[config.mk]
export PLATFORM = asap7
export DESIGN_NAME = rs_c1_err_locate
export DESIGN_NICKNAME = d
export VERILOG_FILES = /design/src/rtl/rs_c1_err_locate_pkg.sv /design/src/rtl/gf256_inv.sv /design/src/rtl/gf256_mult.sv /design/src/rtl/rs_c1_err_locate.sv
export SDC_FILE = /design/constraint.sdc
export NUM_CORES = 1
export LEC_CHECK = 0
export ABC_AREA = 1
export BUFFER_PORTS_ARGS = -buffer_cell BUFx2_ASAP7_75t_R
export CAP_MARGIN = 20
export CORE_MARGIN = 1
export CORE_UTILIZATION = 40
export CORNER = WC
export CTS_CLUSTER_DIAMETER = 40
export DETAILED_ROUTE_END_ITERATION = 10
export SLEW_MARGIN = 15
export SYNTH_ARGS = -nofsm -noshare
export SYNTH_HDL_FRONTEND = slang
export SYNTH_HIERARCHICAL = 1
export SYNTH_MINIMUM_KEEP_SIZE = 0
export SYNTH_SLANG_ARGS = --single-unit
[constraint.sdc]
# times in ps, capacitances in fF
create_clock -name i_clk -period 2430 [get_ports i_clk]
set_input_delay 364.5 -clock i_clk [delete_from_list [all_inputs] [get_ports i_clk]]
set_output_delay 364.5 -clock i_clk [all_outputs]
set_load 0.5 [all_outputs]
[src/rtl/rs_c1_err_locate_pkg.sv]
// Shared GF(2^8) definitions for the C1 single-error locator: field polynomial,
// generator, status codes, FSM states and a combinational multiply.
package rs_c1_err_locate_pkg;

  localparam logic [8:0] GF_POLY = 9'h11D;
  localparam logic [7:0] ALPHA   = 8'h02;

  typedef enum logic [1:0] {
    ST_NO_ERR = 2'b00,
    ST_SINGLE = 2'b01,
    ST_UNCORR = 2'b10
  } status_e;

  typedef enum logic [2:0] {
    S_IDLE,
    S_CHECK,
    S_INV,
    S_MUL,
    S_SEARCH,
    S_DONE
  } fsm_e;

  // Shift-and-add multiply; the multiplicand is reduced by the field polynomial as it shifts.
  function automatic logic [7:0] gf_mul(input logic [7:0] a, input logic [7:0] b);
    logic [7:0] acc;
    logic [7:0] aa;
    acc = '0;
    aa  = a;
    for (int i = 0; i < 8; i++) begin
      if (b[i]) acc = acc ^ aa;
      aa = {aa[6:0], 1'b0} ^ (aa[7] ? GF_POLY[7:0] : 8'h00);
    end
    return acc;
  endfunction

endpackage

[src/rtl/gf256_inv.sv]
// Sequential GF(2^8) inverter computing x^254 by seven square-and-accumulate steps.
// o_ready drops on i_start and rises when o_y holds the new inverse.
module gf256_inv
  import rs_c1_err_locate_pkg::*;
(
  input  logic       i_clk,
  input  logic       i_rst,
  input  logic       i_start,
  input  logic [7:0] i_x,
  output logic       o_ready,
  output logic [7:0] o_y
);

  logic       r_run;
  logic [2:0] r_cnt;
  logic [7:0] r_sq;
  logic [7:0] r_acc;
  logic [7:0] w_sq2;
  logic [7:0] w_acc_next;

  // After step i: r_sq = x^(2^i), r_acc = x^(2^(i+1)-2); step 7 gives x^254 = x^-1.
  assign w_sq2      = gf_mul(r_sq, r_sq);
  assign w_acc_next = gf_mul(r_acc, w_sq2);

  // NOTE: clocked state uses non-blocking (<=) so every register samples pre-edge values.
  always_ff @(posedge i_clk) begin
    if (i_rst) begin
      r_run   <= 1'b0;
      r_cnt   <= '0;
      r_sq    <= '0;
      r_acc   <= 8'h01;
      o_ready <= 1'b0;
      o_y     <= '0;
    end else if (i_start) begin
      r_run   <= 1'b1;
      r_cnt   <= '0;
      r_sq    <= i_x;
      r_acc   <= 8'h01;
      o_ready <= 1'b0;
    end else if (r_run) begin
      r_sq  <= w_sq2;
      r_acc <= w_acc_next;
      r_cnt <= r_cnt + 3'd1;
      if (r_cnt == 3'd6) begin
        r_run   <= 1'b0;
        o_ready <= 1'b1;
        o_y     <= w_acc_next;
      end
    end
  end

endmodule

[src/rtl/gf256_mult.sv]
// Combinational GF(2^8) multiplier over the 0x11D field.
module gf256_mult
  import rs_c1_err_locate_pkg::*;
(
  input  logic [7:0] i_a,
  input  logic [7:0] i_b,
  output logic [7:0] o_p
);

  assign o_p = gf_mul(i_a, i_b);

endmodule

[src/rtl/rs_c1_err_locate.sv]
// C1 single-error locator: checks syndrome consistency, forms X = S1/S0 and
// searches alpha^k == X over k = 0..N-1, reporting position and magnitude.
module rs_c1_err_locate
  import rs_c1_err_locate_pkg::*;
#(
  parameter int N = 32
) (
  input  logic       i_clk,
  input  logic       i_rst,
  input  logic       i_start,
  input  logic [7:0] i_s0,
  input  logic [7:0] i_s1,
  input  logic [7:0] i_s2,
  input  logic [7:0] i_s3,
  output logic       o_busy,
  output logic       o_done,
  output logic [1:0] o_status,
  output logic [7:0] o_err_pos,
  output logic [7:0] o_err_val
);

  localparam logic [7:0] K_LAST = 8'(N - 1);

  fsm_e       r_state;
  logic [7:0] r_s0, r_s1, r_s2, r_s3;
  logic       r_inv_start;
  logic       r_ready_prev;
  logic [7:0] r_inv_y;
  logic [7:0] r_x;
  logic [7:0] r_p;
  logic [7:0] r_k;

  logic [7:0] w_s1s1, w_s0s2, w_s2s2, w_s1s3;
  logic [7:0] w_x;
  logic [7:0] w_p_next;
  logic       w_inv_ready;
  logic [7:0] w_inv_y;
  logic       w_ready_rise;

  // A single error gives S(i+1) = X*S(i), so S1^2 = S0*S2 and S2^2 = S1*S3.
  gf256_mult u_mul_s1s1 (.i_a(r_s1), .i_b(r_s1),    .o_p(w_s1s1));
  gf256_mult u_mul_s0s2 (.i_a(r_s0), .i_b(r_s2),    .o_p(w_s0s2));
  gf256_mult u_mul_s2s2 (.i_a(r_s2), .i_b(r_s2),    .o_p(w_s2s2));
  gf256_mult u_mul_s1s3 (.i_a(r_s1), .i_b(r_s3),    .o_p(w_s1s3));
  gf256_mult u_mul_x    (.i_a(r_s1), .i_b(r_inv_y), .o_p(w_x));
  gf256_mult u_mul_p    (.i_a(r_p),  .i_b(ALPHA),   .o_p(w_p_next));

  gf256_inv u_inv (
    .i_clk   (i_clk),
    .i_rst   (i_rst),
    .i_start (r_inv_start),
    .i_x     (r_s0),
    .o_ready (w_inv_ready),
    .o_y     (w_inv_y)
  );

  // Only a rise seen after our own start pulse counts; o_ready falls on that pulse.
  assign w_ready_rise = w_inv_ready & ~r_ready_prev;

  always_ff @(posedge i_clk) begin
    if (i_rst) begin
      r_state      <= S_IDLE;
      r_s0         <= '0;
      r_s1         <= '0;
      r_s2         <= '0;
      r_s3         <= '0;
      r_inv_start  <= 1'b0;
      r_ready_prev <= 1'b0;
      r_inv_y      <= '0;
      r_x          <= '0;
      r_p          <= 8'h01;
      r_k          <= '0;
      o_busy       <= 1'b0;
      o_done       <= 1'b0;
      o_status     <= ST_NO_ERR;
      o_err_pos    <= '0;
      o_err_val    <= '0;
    end else begin
      r_ready_prev <= w_inv_ready;
      r_inv_start  <= 1'b0;
      o_done       <= 1'b0;

      case (r_state)
        S_IDLE: begin
          if (i_start) begin
            r_s0    <= i_s0;
            r_s1    <= i_s1;
            r_s2    <= i_s2;
            r_s3    <= i_s3;
            o_busy  <= 1'b1;
            r_state <= S_CHECK;
          end
        end

        S_CHECK: begin
          if ({r_s0, r_s1, r_s2, r_s3} == 32'h0) begin
            o_status  <= ST_NO_ERR;
            o_err_pos <= '0;
            o_err_val <= '0;
            o_done    <= 1'b1;
            o_busy    <= 1'b0;
            r_state   <= S_DONE;
          end else if ((r_s0 == 8'h00) || (w_s1s1 != w_s0s2) || (w_s2s2 != w_s1s3)) begin
            o_status  <= ST_UNCORR;
            o_err_pos <= '0;
            o_err_val <= '0;
            o_done    <= 1'b1;
            o_busy    <= 1'b0;
            r_state   <= S_DONE;
          end else begin
            r_inv_start <= 1'b1;
            r_state     <= S_INV;
          end
        end

        S_INV: begin
          if (!r_inv_start && w_ready_rise) begin
            r_inv_y <= w_inv_y;
            r_state <= S_MUL;
          end
        end

        S_MUL: begin
          r_x     <= w_x;
          r_p     <= 8'h01;
          r_k     <= '0;
          r_state <= S_SEARCH;
        end

        S_SEARCH: begin
          if (r_p == r_x) begin
            o_status  <= ST_SINGLE;
            o_err_pos <= r_k;
            o_err_val <= r_s0;
            o_done    <= 1'b1;
            o_busy    <= 1'b0;
            r_state   <= S_DONE;
          end else if (r_k == K_LAST) begin
            o_status  <= ST_UNCORR;
            o_err_pos <= '0;
            o_err_val <= '0;
            o_done    <= 1'b1;
            o_busy    <= 1'b0;
            r_state   <= S_DONE;
          end else begin
            r_p <= w_p_next;
            r_k <= r_k + 8'd1;
          end
        end

        S_DONE: r_state <= S_IDLE;

        default: r_state <= S_IDLE;
      endcase
    end
  end

endmodule

==> flow_summary.json, run 1 <==
{
  "synth_xor_area_frac": 0.257,
  "cts_inserted_buffers": 17,
  "clock_tree.buffer_depth": 2,
  "tritoncts_num_sinks": 118,
  "timing.critical_path.fanout_max": 32,
  "grt.overflow.total": 0,
  "grt_max_degree": 65,
  "grt_pass1_wl_um": 9920,
  "synth.avg_cell_area_um2": 0.113,
  "achievable-frequency_mhz": 947,
  "finalSetupTns_ps": 0,
  "crit_path_end": "o_done",
  "ctsResizeCount": 0,
  "yosys_register_bits": 118,
  "grt_usage": 0.0842,
  "r2r_setup_slack_ps": 1374,
  "die_y_um": 30.2,
  "most_common_cell_after_layout_fill_and_taps_aside": "NAND2x1_ASAP7_75t_R",
  "hold_depth": 1,
  "dr.first_iter.drc_count": 332,
  "antenna_cells_inserted": 0,
  "design.die.area_um2": 909,
  "ant_nets": 0,
  "synth-compound-area-share": 0.216,
  "gpl.final_weighted_congestion": 0.590,
  "hold_class": "reg2reg",
  "slew_headroom": 0.203,
  "power.static_leakage_nw": 4080,
  "worstMarginPinSlew_ps": 255,
  "final-max-slew-violation-count": 0,
  "arrival_ps": 1147,
  "layout-drive-gt1-share": 0.302,
  "first_global_vias": 19862,
  "htree_levels": 4,
  "synthAdderAreaFrac": 0,
  "synth.largest_area_cell": "XOR2x2_ASAP7_75t_R",
  "ioPinCount": 55,
  "timing_worst_setup_path_type": "reg2reg",
  "worstReg2RegEnd": "o_done",
  "routed_wl_um": 6190,
  "cts_tree": "built",
  "worst_setup_path_start_kind": "flip-flop",
  "fin_nets": 2759,
  "ys_types": 41,
  "synth.yosys.seq_area_share": 0.109,
  "clkSlewWorstSetupHoldPaths_ps": 18,
  "fin_crit_ps": 1056,
  "vias": 20572,
  "ys_top_cells_by_area": "XOR2x2_ASAP7_75t_R, NAND2x1_ASAP7_75t_R, DFFHQNx1_ASAP7_75t_R",
  "simple_gate_portion_of_the_synthesized_area": 0.319,
  "worstSetupStartpoint": "r_s1[7]",
  "finalSetupViolations": 0,
  "placed_cells_incl_taps": 2963,
  "root_buf_cell": "BUFx8_ASAP7_75t_R",
  "core.rowCount": 103,
  "most-common-layout-cells": "NAND2x1_ASAP7_75t_R, XOR2x2_ASAP7_75t_R, INVx1_ASAP7_75t_R",
  "cts.hold.buffers_added": 0,
  "die_w_um": 30.2,
  "worst-r2r-cell-count": 17,
  "outcome": "finished, final reports clean",
  "main_flop_type_after_synthesis": "DFFHQNx1_ASAP7_75t_R",
  "initial_utilization": 0.406,
  "dp.final_hpwl_um": 5030,
  "syn_inst": 2804,
  "worst_r2r_startpoint": "r_s1[7]",
  "synth_top_area_frac": 0.194,
  "largest_family_of_logic_cells_by_synthesized_area": "simple AND/OR/NAND/NOR gates",
  "area.growth.synth_to_final_pct": 1.55,
  "hold_viol_final": 0,
  "fin_worst_skew_ps": 9.82,
  "hold_path_startpoint": "o_err_pos[2]",
  "buffer_ports.inserted": 54,
  "ir_drop_v": 0.000733,
  "async_reset_ff_frac": 0,
  "clock_latency_ps": 117,
  "drc_errors": 0,
  "mappedNetlistArea_um2": 317,
  "post-cts-setup-buffers": 0,
  "layout.cells.non_filler": 2993,
  "routed_via_density": 6.87,
  "drv_cap": 0,
  "routedWlPerCell_um": 2.07,
  "crit_path_end_kind": "flip-flop",
  "placeableCoreArea_um2": 781,
  "synthesis.yosys.warnings": 39,
  "firstDrtPassIters": 4,
  "grt_setup_unrepaired": "false",
  "required_ps": 2522,
  "power.density_cell_area_mw_per_mm2": 1530,
  "fin_crit_sh": 0.434
}
-- stage by stage --
stage,setup slack (ps),hold slack (ps),util,cell area (µm²),total power [mW]
finish,1374,77.2,0.412,322,0.492
global route,1336,80.5,0.412,322,0.512
CTS,1382,78.1,0.412,322,0.491
detailed placement,1384,77.9,0.402,314,0.414
global placement,1399,77.8,0.402,314,0.412
floorplan,1613,74.1,-,317,0.389
-- cell type report --
type / instances / area, µm²
repair buffers: 79 / 5.80
multi-input cells: 2177 / 251
clock inverters: 2 / 0.175
tie cells: 8 / 0.350
inverters: 323 / 15.0
clock buffers: 28 / 7.73
flip-flops and latches: 118 / 34.4
well taps: 258 / 7.52
fillers: 3968 / 459
-- worst min-delay path by stage --
stage | slack (ps) | endpoint
final | 77 | o_err_pos[2]
after global routing | 81 | o_err_pos[2]
after CTS | 78 | o_err_pos[2]
after detailed placement | 78 | o_err_pos[2]
after global placement | 78 | o_err_pos[2]
after floorplan | 74 | o_err_pos[1]
-- cells by family (layout without fill, tap and decap cells) --
group / after synthesis / count (layout)
other cells: 2 / 8
xor+xnor: 504 / 504
flops: 118 / 118
simple gates: 1080 / 1080
compound gates: 593 / 593
buf+inv: 507 / 432
-- cells in the mapped netlist (2+ instances only) --
| master | count |
|---|---|
| NAND2x1_ASAP7_75t_R | 605 |
| XOR2x2_ASAP7_75t_R | 383 |
| INVx1_ASAP7_75t_R | 288 |
| OAI21x1_ASAP7_75t_R | 248 |
| NOR2x1_ASAP7_75t_R | 241 |
| AOI21x1_ASAP7_75t_R | 220 |
| BUFx2_ASAP7_75t_R | 120 |
| DFFHQNx1_ASAP7_75t_R | 118 |
| AND2x2_ASAP7_75t_R | 96 |
| XNOR2x2_ASAP7_75t_R | 88 |
| OA211x2_ASAP7_75t_R | 48 |
| NAND3x1_ASAP7_75t_R | 43 |
| AO21x1_ASAP7_75t_R | 40 |
| BUFx3_ASAP7_75t_R | 34 |
| INVx2_ASAP7_75t_R | 32 |
| XOR2x1_ASAP7_75t_R | 30 |
| AND3x1_ASAP7_75t_R | 24 |
| NAND2x2_ASAP7_75t_R | 24 |
| BUFx6f_ASAP7_75t_R | 20 |
| OAI22x1_ASAP7_75t_R | 14 |
| NOR3x1_ASAP7_75t_R | 13 |
| OA21x2_ASAP7_75t_R | 13 |
| NOR2x2_ASAP7_75t_R | 11 |
| OR3x1_ASAP7_75t_R | 9 |
| AND4x1_ASAP7_75t_R | 7 |
| AO22x1_ASAP7_75t_R | 7 |
| BUFx12f_ASAP7_75t_R | 7 |
| OR2x2_ASAP7_75t_R | 3 |
| XNOR2x1_ASAP7_75t_R | 3 |
| BUFx4f_ASAP7_75t_R | 2 |
| NAND3x2_ASAP7_75t_R | 2 |
| OR4x1_ASAP7_75t_R | 2 |
-- registers in the layout, summed over array words and instances (netlist names), 2 cells and up --
signal / count
o_err_pos: 8
o_err_val: 8
r_inv_y: 8
r_k: 8
r_p: 8
r_s0: 8
r_s1: 8
r_s2: 8
r_s3: 8
r_x: 8
u_inv/o_y: 8
u_inv/r_acc: 8
u_inv/r_sq: 8
r_state: 3
u_inv/r_cnt: 3
o_status: 2
-- where the power goes --
| group | internal, mW | leakage [nW] | switching (mW) | total, mW |
|---|---|---|---|---|
| Combinational | 0.155 | 3610 | 0.202 | 0.360 |
| Clock | 0.0532 | 169 | 0.0227 | 0.0761 |
| Sequential | 0.0517 | 308 | 0.00354 | 0.0556 |
-- worst max-delay path, cell delays in order (launching register included) --
cell and delay (ps):
DFFHQNx1_ASAP7_75t_R 96, INVx2_ASAP7_75t_R 69, BUFx2_ASAP7_75t_R 151, XOR2x2_ASAP7_75t_R 104, XOR2x2_ASAP7_75t_R 83, XOR2x1_ASAP7_75t_R 55
NOR2x2_ASAP7_75t_R 27, INVx1_ASAP7_75t_R 23, NAND3x1_ASAP7_75t_R 19, NAND2x1_ASAP7_75t_R 28, XOR2x1_ASAP7_75t_R 36, XNOR2x2_ASAP7_75t_R 58
NAND2x1_ASAP7_75t_R 24, NOR2x1_ASAP7_75t_R 27, NAND3x1_ASAP7_75t_R 29, OAI21x1_ASAP7_75t_R 45, NAND2x2_ASAP7_75t_R 90, AND2x2_ASAP7_75t_R 56
-- metal layers --
| layer | wire length [µm] | GRT usage | vias to the layer above | part of all wire |
|---|---|---|---|---|
| M1 | - | - | 8471 | - |
| M2 | 2570 | 0.191 | 11536 | 0.41 |
| M3 | 3310 | 0.187 | 506 | 0.53 |
| M4 | 232 | 0.0130 | 59 | 0.037 |
| M5 | 88 | 0.0131 | 0 | 0.014 |
| M6 | 0 | 0 | 0 | 0 |
| M7 | 0 | 0 | - | 0 |
Power figures use the tool's default switching activity.
==> run 2, diff against run 1 <==
==> constraint.sdc (replaced) <==
# times in ps, capacitances in fF
create_clock -name i_clk -period 1055 [get_ports i_clk]
set_input_delay 158.25 -clock i_clk [delete_from_list [all_inputs] [get_ports i_clk]]
set_output_delay 158.25 -clock i_clk [all_outputs]
set_load 0.5 [all_outputs]
==> run 2 against run 1 <==
Cell count grew 0.33%. Die area stayed put. Register-to-register slack worse by 1300 ps. Critical path depth grew 1. Sequential power rose by 130%. Sequential share of layout area about the same. Fmax increased by 6.8%. Wire length rose by 1.0%. Count of clock-buffer cells in the layout shrank 4. Largest power group unchanged.
==> flow_summary.json, run 2 (synthesis results as in run 1) <==
{
  "worstReg2RegEnd": "o_err_val[1]",
  "gpl.final_weighted_congestion": 0.579,
  "power.density_cell_area_mw_per_mm2": 3500,
  "arrival_ps": 1091,
  "first_global_vias": 19882,
  "placeableCoreArea_um2": 781,
  "cts_inserted_buffers": 17,
  "dp.final_hpwl_um": 5110,
  "required_ps": 1157,
  "hold_class": "in2reg",
  "grt_pass1_wl_um": 9950,
  "core.rowCount": 103,
  "routed_wl_um": 6260,
  "postPlaceCellArea_um2": 315,
  "tritoncts_num_sinks": 118,
  "drv_cap": 0,
  "antenna_cells_inserted": 0,
  "grt_setup_unrepaired": "false",
  "most-common-layout-cells": "NAND2x1_ASAP7_75t_R, XOR2x2_ASAP7_75t_R, INVx1_ASAP7_75t_R",
  "clock_tree.buffer_depth": 2,
  "crit_path_end": "o_err_val[1]",
  "r2r_setup_slack_ps": 66,
  "post-cts-setup-buffers": 0,
  "clock_latency_ps": 122,
  "initial_utilization": 0.406,
  "die_y_um": 30.2,
  "ir_drop_v": 0.00180,
  "layout-drive-gt1-share": 0.305,
  "firstDrtPassIters": 4,
  "fin_nets": 2767,
  "layout.cells.non_filler": 3003,
  "timing_worst_setup_path_type": "reg2reg",
  "groute.layer.m4.usage": 0.0167,
  "most_common_cell_after_layout_fill_and_taps_aside": "NAND2x1_ASAP7_75t_R",
  "vias": 20560,
  "drc_errors": 0,
  "groute.layer.m2.usage": 0.189,
  "grt_most_used_layer": "M3",
  "fin_worst_skew_ps": 12.4,
  "ant_nets": 0,
  "seq_power_share": 0.113,
  "power_frac_clock": 0.159,
  "slew_headroom": 0.212,
  "worstMarginPinSlew_ps": 252,
  "worst_r2r_startpoint": "r_s0[7]",
  "grt_max_degree": 52,
  "finalSetupTns_ps": 0,
  "grt.overflow.total": 0,
  "grt_usage": 0.0851,
  "timing.critical_path.fanout_max": 15,
  "htree_levels": 4,
  "routedWlPerCell_um": 2.08,
  "buffer_ports.inserted": 54,
  "cts_tree": "built",
  "fin_crit_sh": 0.937,
  "area.growth.synth_to_final_pct": 1.95,
  "p_switching_mw": 0.531,
  "root_buf_cell": "BUFx8_ASAP7_75t_R",
  "power.share.switching": 0.469,
  "fin_crit_ps": 989,
  "cts.hold.buffers_added": 0,
  "die_w_um": 30.2,
  "hold_viol_final": 0,
  "grtUsagem3": 0.190,
  "worstSetupStartpoint": "r_s0[7]",
  "clkSlewWorstSetupHoldPaths_ps": 20,
  "dr.first_iter.drc_count": 261,
  "combPwrFrac": 0.729,
  "design.die.area_um2": 909,
  "crit_path_end_kind": "flip-flop",
  "worst-r2r-cell-count": 18,
  "worst_setup_path_start_kind": "flip-flop",
  "routed_via_density": 6.85,
  "power.static_leakage_nw": 4110,
  "ctsResizeCount": 0,
  "final-max-slew-violation-count": 0,
  "finalSetupViolations": 0,
  "finalInstanceArea_um2": 323,
  "outcome": "finished, final reports clean",
  "achievable-frequency_mhz": 1010,
  "placed_cells_incl_taps": 2971,
  "intPower_mw": 0.596,
  "ioPinCount": 55
}
[run 2: cell count changes in the layout (fill, tap and decap cells not counted), sizes merged]
cell     change
INV          +5
BUF          +4
CKINVDC      +1
[run 2: worst max-delay path: stages (launching register included)]
cell	delay, ps
DFFHQNx1_ASAP7_75t_R	100
INVx1_ASAP7_75t_R	121
XNOR2x2_ASAP7_75t_R	98
NOR2x1_ASAP7_75t_R	35
NOR2x1_ASAP7_75t_R	50
NAND2x1_ASAP7_75t_R	38
AOI21x1_ASAP7_75t_R	43
XOR2x1_ASAP7_75t_R	51
NAND2x1_ASAP7_75t_R	25
AOI21x1_ASAP7_75t_R	19
NOR2x1_ASAP7_75t_R	28
XNOR2x2_ASAP7_75t_R	62
NAND2x1_ASAP7_75t_R	19
NOR2x1_ASAP7_75t_R	29
NAND3x1_ASAP7_75t_R	26
OAI21x1_ASAP7_75t_R	47
NAND2x2_ASAP7_75t_R	76
BUFx2_ASAP7_75t_R	69
OAI22x1_ASAP7_75t_R	24
[run 2: how the worst min path moves through the flow]
stage | startpoint | endpoint | cells past startpoint
6_report | i_rst | u_inv/o_y[6] | 2
3_5_place_dp | o_err_pos[1] | o_err_pos[1] | 1
4_1_cts | i_rst | u_inv/o_y[6] | 2
2_1_floorplan | o_err_pos[1] | o_err_pos[1] | 1
3_3_place_gp | o_err_val[7] | o_err_val[7] | 1
5_1_grt | i_rst | u_inv/o_y[6] | 2
[run 2: area by class of cell]
| class | count | area [µm²] |
|---|---|---|
| fill | 3858 | 458 |
| multi-input combinational | 2177 | 251 |
| sequential | 118 | 34.4 |
| inverter | 323 | 15.0 |
| tap | 258 | 7.52 |
| clock buffer | 24 | 7.26 |
| timing repair buffer | 87 | 6.71 |
| clock inverter | 8 | 1.02 |
| tie | 8 | 0.350 |
[run 2: stage by stage]
stage	setup WS, ps	util	hold slack, ps	total power, mW
final	66.2	0.414	73.1	1.13
after global routing	34.8	0.414	66.6	1.18
after CTS	73.3	0.414	63.3	1.13
after detailed placement	91.9	0.403	77.5	0.950
after global placement	112	0.403	77.4	0.944
after floorplan	238	-	74.1	0.892
[run 2: layer usage]
layer,wire (µm),vias to the layer above,share of wire
M7,0,-,0
M6,0,0,0
M2,2560,11481,0.41
M1,-,8486,-
M5,68,0,0.011
M3,3370,547,0.54
M4,259,46,0.041
[run 2: power groups by stage]
stage | combinational, mW | clock, mW | sequential (mW)
floorplan | 0.763 | 0 | 0.129
global placement | 0.813 | 0 | 0.130
detailed placement | 0.820 | 0 | 0.130
CTS | 0.822 | 0.182 | 0.127
global route | 0.865 | 0.187 | 0.128
finish | 0.824 | 0.179 | 0.127
==> run 3, diff against run 2 <==
--- a/config.mk
+++ b/config.mk
@@ -13,6 +13,7 @@
 export CORNER = WC
 export CTS_CLUSTER_DIAMETER = 40
 export DETAILED_ROUTE_END_ITERATION = 10
+export REMOVE_ABC_BUFFERS = 1
 export SLEW_MARGIN = 15
 export SYNTH_ARGS = -nofsm -noshare
 export SYNTH_HDL_FRONTEND = slang
==> run 3 against run 2 <==
Cell area about the same. Clock power about the same. Count of clock-buffer cells in the layout stayed put. Largest power group unchanged.
==> flow_summary.json, run 3 (synthesis results as in run 1) <==
{
  "grt_setup_unrepaired": "false",
  "placeableCoreArea_um2": 781,
  "endpoint_of_the_worst_hold_timing_path": "o_status[0]",
  "area.growth.synth_to_final_pct": 1.98,
  "ioPinCount": 55,
  "cts_inserted_buffers": 17,
  "drc_errors": 0,
  "hold_slack_ps": 78.0,
  "hold_viol_final": 0,
  "hold_path_startpoint": "o_status[0]",
  "clkSlewWorstSetupHoldPaths_ps": 19,
  "grt.overflow.total": 0,
  "die_w_um": 30.2,
  "ir_drop_v": 0.00214,
  "fillerInstances": 3932,
  "worstReg2RegEnd": "o_done",
  "power.density_cell_area_mw_per_mm2": 3490,
  "worst-r2r-cell-count": 16,
  "buffer_ports.inserted": 54,
  "first_global_vias": 19936,
  "post-cts-setup-buffers": 0,
  "power.static_leakage_nw": 4110,
  "grt_pass1_wl_um": 10100,
  "antenna_cells_inserted": 0,
  "most-common-layout-cells": "NAND2x1_ASAP7_75t_R, XOR2x2_ASAP7_75t_R, INVx1_ASAP7_75t_R",
  "initial_utilization": 0.406,
  "root_buf_cell": "BUFx8_ASAP7_75t_R",
  "finalSetupTns_ps": 0,
  "core.rowCount": 103,
  "hold_class": "reg2reg",
  "slew_headroom": 0.194,
  "crit_path_end_kind": "flip-flop",
  "most_common_cell_after_layout_fill_and_taps_aside": "NAND2x1_ASAP7_75t_R",
  "cell_with_the_largest_stage_delay_on_the_worst_path": "INVx1_ASAP7_75t_R",
  "ff_latch_area_um2": 34.4,
  "ctsResizeCount": 0,
  "timing_worst_setup_path_type": "reg2reg",
  "routed_via_density": 6.97,
  "worst_r2r_startpoint": "r_s0[5]",
  "design.die.area_um2": 909,
  "fin_nets": 2768,
  "gpl.final_weighted_congestion": 0.585,
  "fin_worst_skew_ps": 13.5,
  "dr.first_iter.drc_count": 240,
  "dp.final_hpwl_um": 5200,
  "ant_nets": 0,
  "routed_wl_um": 6390,
  "cts_tree": "built",
  "firstDrtPassIters": 4,
  "tritoncts_num_sinks": 118,
  "vias": 20932,
  "die_y_um": 30.2,
  "cts.hold.buffers_added": 0,
  "worstMarginPinSlew_ps": 258,
  "hold_depth": 1,
  "fin_crit_sh": 0.885,
  "final-max-slew-violation-count": 0,
  "fin_crit_ps": 934,
  "r2r_setup_slack_ps": 121,
  "cell_chain_of_the_critical_path": "INVx1, INVx1, XOR2x2, NAND2x2, AOI21x1, XNOR2x2, NAND2x1, AOI21x1, NOR2x1, XNOR2x2, NAND2x1, NOR2x1, NAND3x1, OAI21x1, NAND2x2, AND2x2",
  "timing.critical_path.max_delay_family": "simple AND/OR/NAND/NOR gates",
  "finalSetupViolations": 0,
  "clock_tree.buffer_depth": 2,
  "routedWlPerCell_um": 2.13,
  "critPathMaxStageDelay_ps": 105,
  "grt_max_degree": 40,
  "htree_levels": 4,
  "utilization": 0.414,
  "worstPathBufferInverterCount": 2,
  "p_total_mw": 1.13,
  "timing.critical_path.fanout_max": 13,
  "achievable-frequency_mhz": 1070,
  "clock_latency_ps": 120,
  "arrival_ps": 1028,
  "drv_cap": 0,
  "outcome": "finished, final reports clean",
  "required_ps": 1149,
  "worst_setup_path_start_kind": "flip-flop",
  "layout-drive-gt1-share": 0.305,
  "multiInputGateArea_um2": 251,
  "grt_usage": 0.0857
}
[run 3: cell count changes in the layout (fill, tap and decap cells not counted), sizes merged]
cell	previous run	this run
INV	330	329
CKINVDC	1	2
BUF	111	112
[run 3: worst reg2reg max path: stages, from the launching register on]
cell	delay [ps]
DFFHQNx1_ASAP7_75t_R	94
INVx1_ASAP7_75t_R	105
INVx1_ASAP7_75t_R	103
XOR2x2_ASAP7_75t_R	85
NAND2x2_ASAP7_75t_R	20
AOI21x1_ASAP7_75t_R	52
XNOR2x2_ASAP7_75t_R	73
NAND2x1_ASAP7_75t_R	18
AOI21x1_ASAP7_75t_R	17
NOR2x1_ASAP7_75t_R	27
XNOR2x2_ASAP7_75t_R	61
NAND2x1_ASAP7_75t_R	18
NOR2x1_ASAP7_75t_R	28
NAND3x1_ASAP7_75t_R	26
OAI21x1_ASAP7_75t_R	45
NAND2x2_ASAP7_75t_R	80
AND2x2_ASAP7_75t_R	56
[run 3: final cells by class]
type                            count  share of cell area
Multi-Input combinational cell   2177               0.776
Sequential cell                   118               0.106
Inverter                          323              0.0464
Tap cell                          258              0.0233
Clock buffer                       24              0.0223
Timing Repair Buffer               88              0.0206
Clock inverter                      8             0.00379
Tie cell                            8             0.00108
[run 3: stage by stage]
| stage | std cells | instance area, µm² | setup slack, ps |
|---|---|---|---|
| after detailed placement | 2972 | 315 | 126 |
| final | 3004 | 323 | 121 |
| after floorplan | 2626 | 300 | -157 |
| after global routing | 3004 | 323 | 85.8 |
| after CTS | 3004 | 323 | 121 |
| after global placement | 2972 | 315 | 137 |
[run 3: worst max path at each step]
stage	from	end	slack (ps)	cells after the start
floorplan	r_s1[5]	o_done	-157	18
global placement	r_s0[5]	o_done	137	16
detailed placement	r_s1[7]	o_done	126	18
CTS	r_s0[5]	o_done	121	16
global route	r_s0[5]	o_done	86	16
finish	r_s0[5]	o_done	121	16
[run 3: where the power goes]
part / internal, mW / leakage (nW) / total (mW) / switching (mW)
clock network: 0.119 / 171 / 0.177 / 0.0574
registers: 0.119 / 308 / 0.127 / 0.00793
logic: 0.357 / 3630 / 0.825 / 0.464
[run 3: routing by layer]
metal / vias to the layer above / track usage / wire [µm]
M6: 0 / 0 / 0
M4: 83 / 0.0128 / 278
M5: 0 / 0.0112 / 87
M3: 631 / 0.189 / 3380
M2: 11734 / 0.199 / 2640
M1: 8484 / - / -
M7: - / 0 / 0
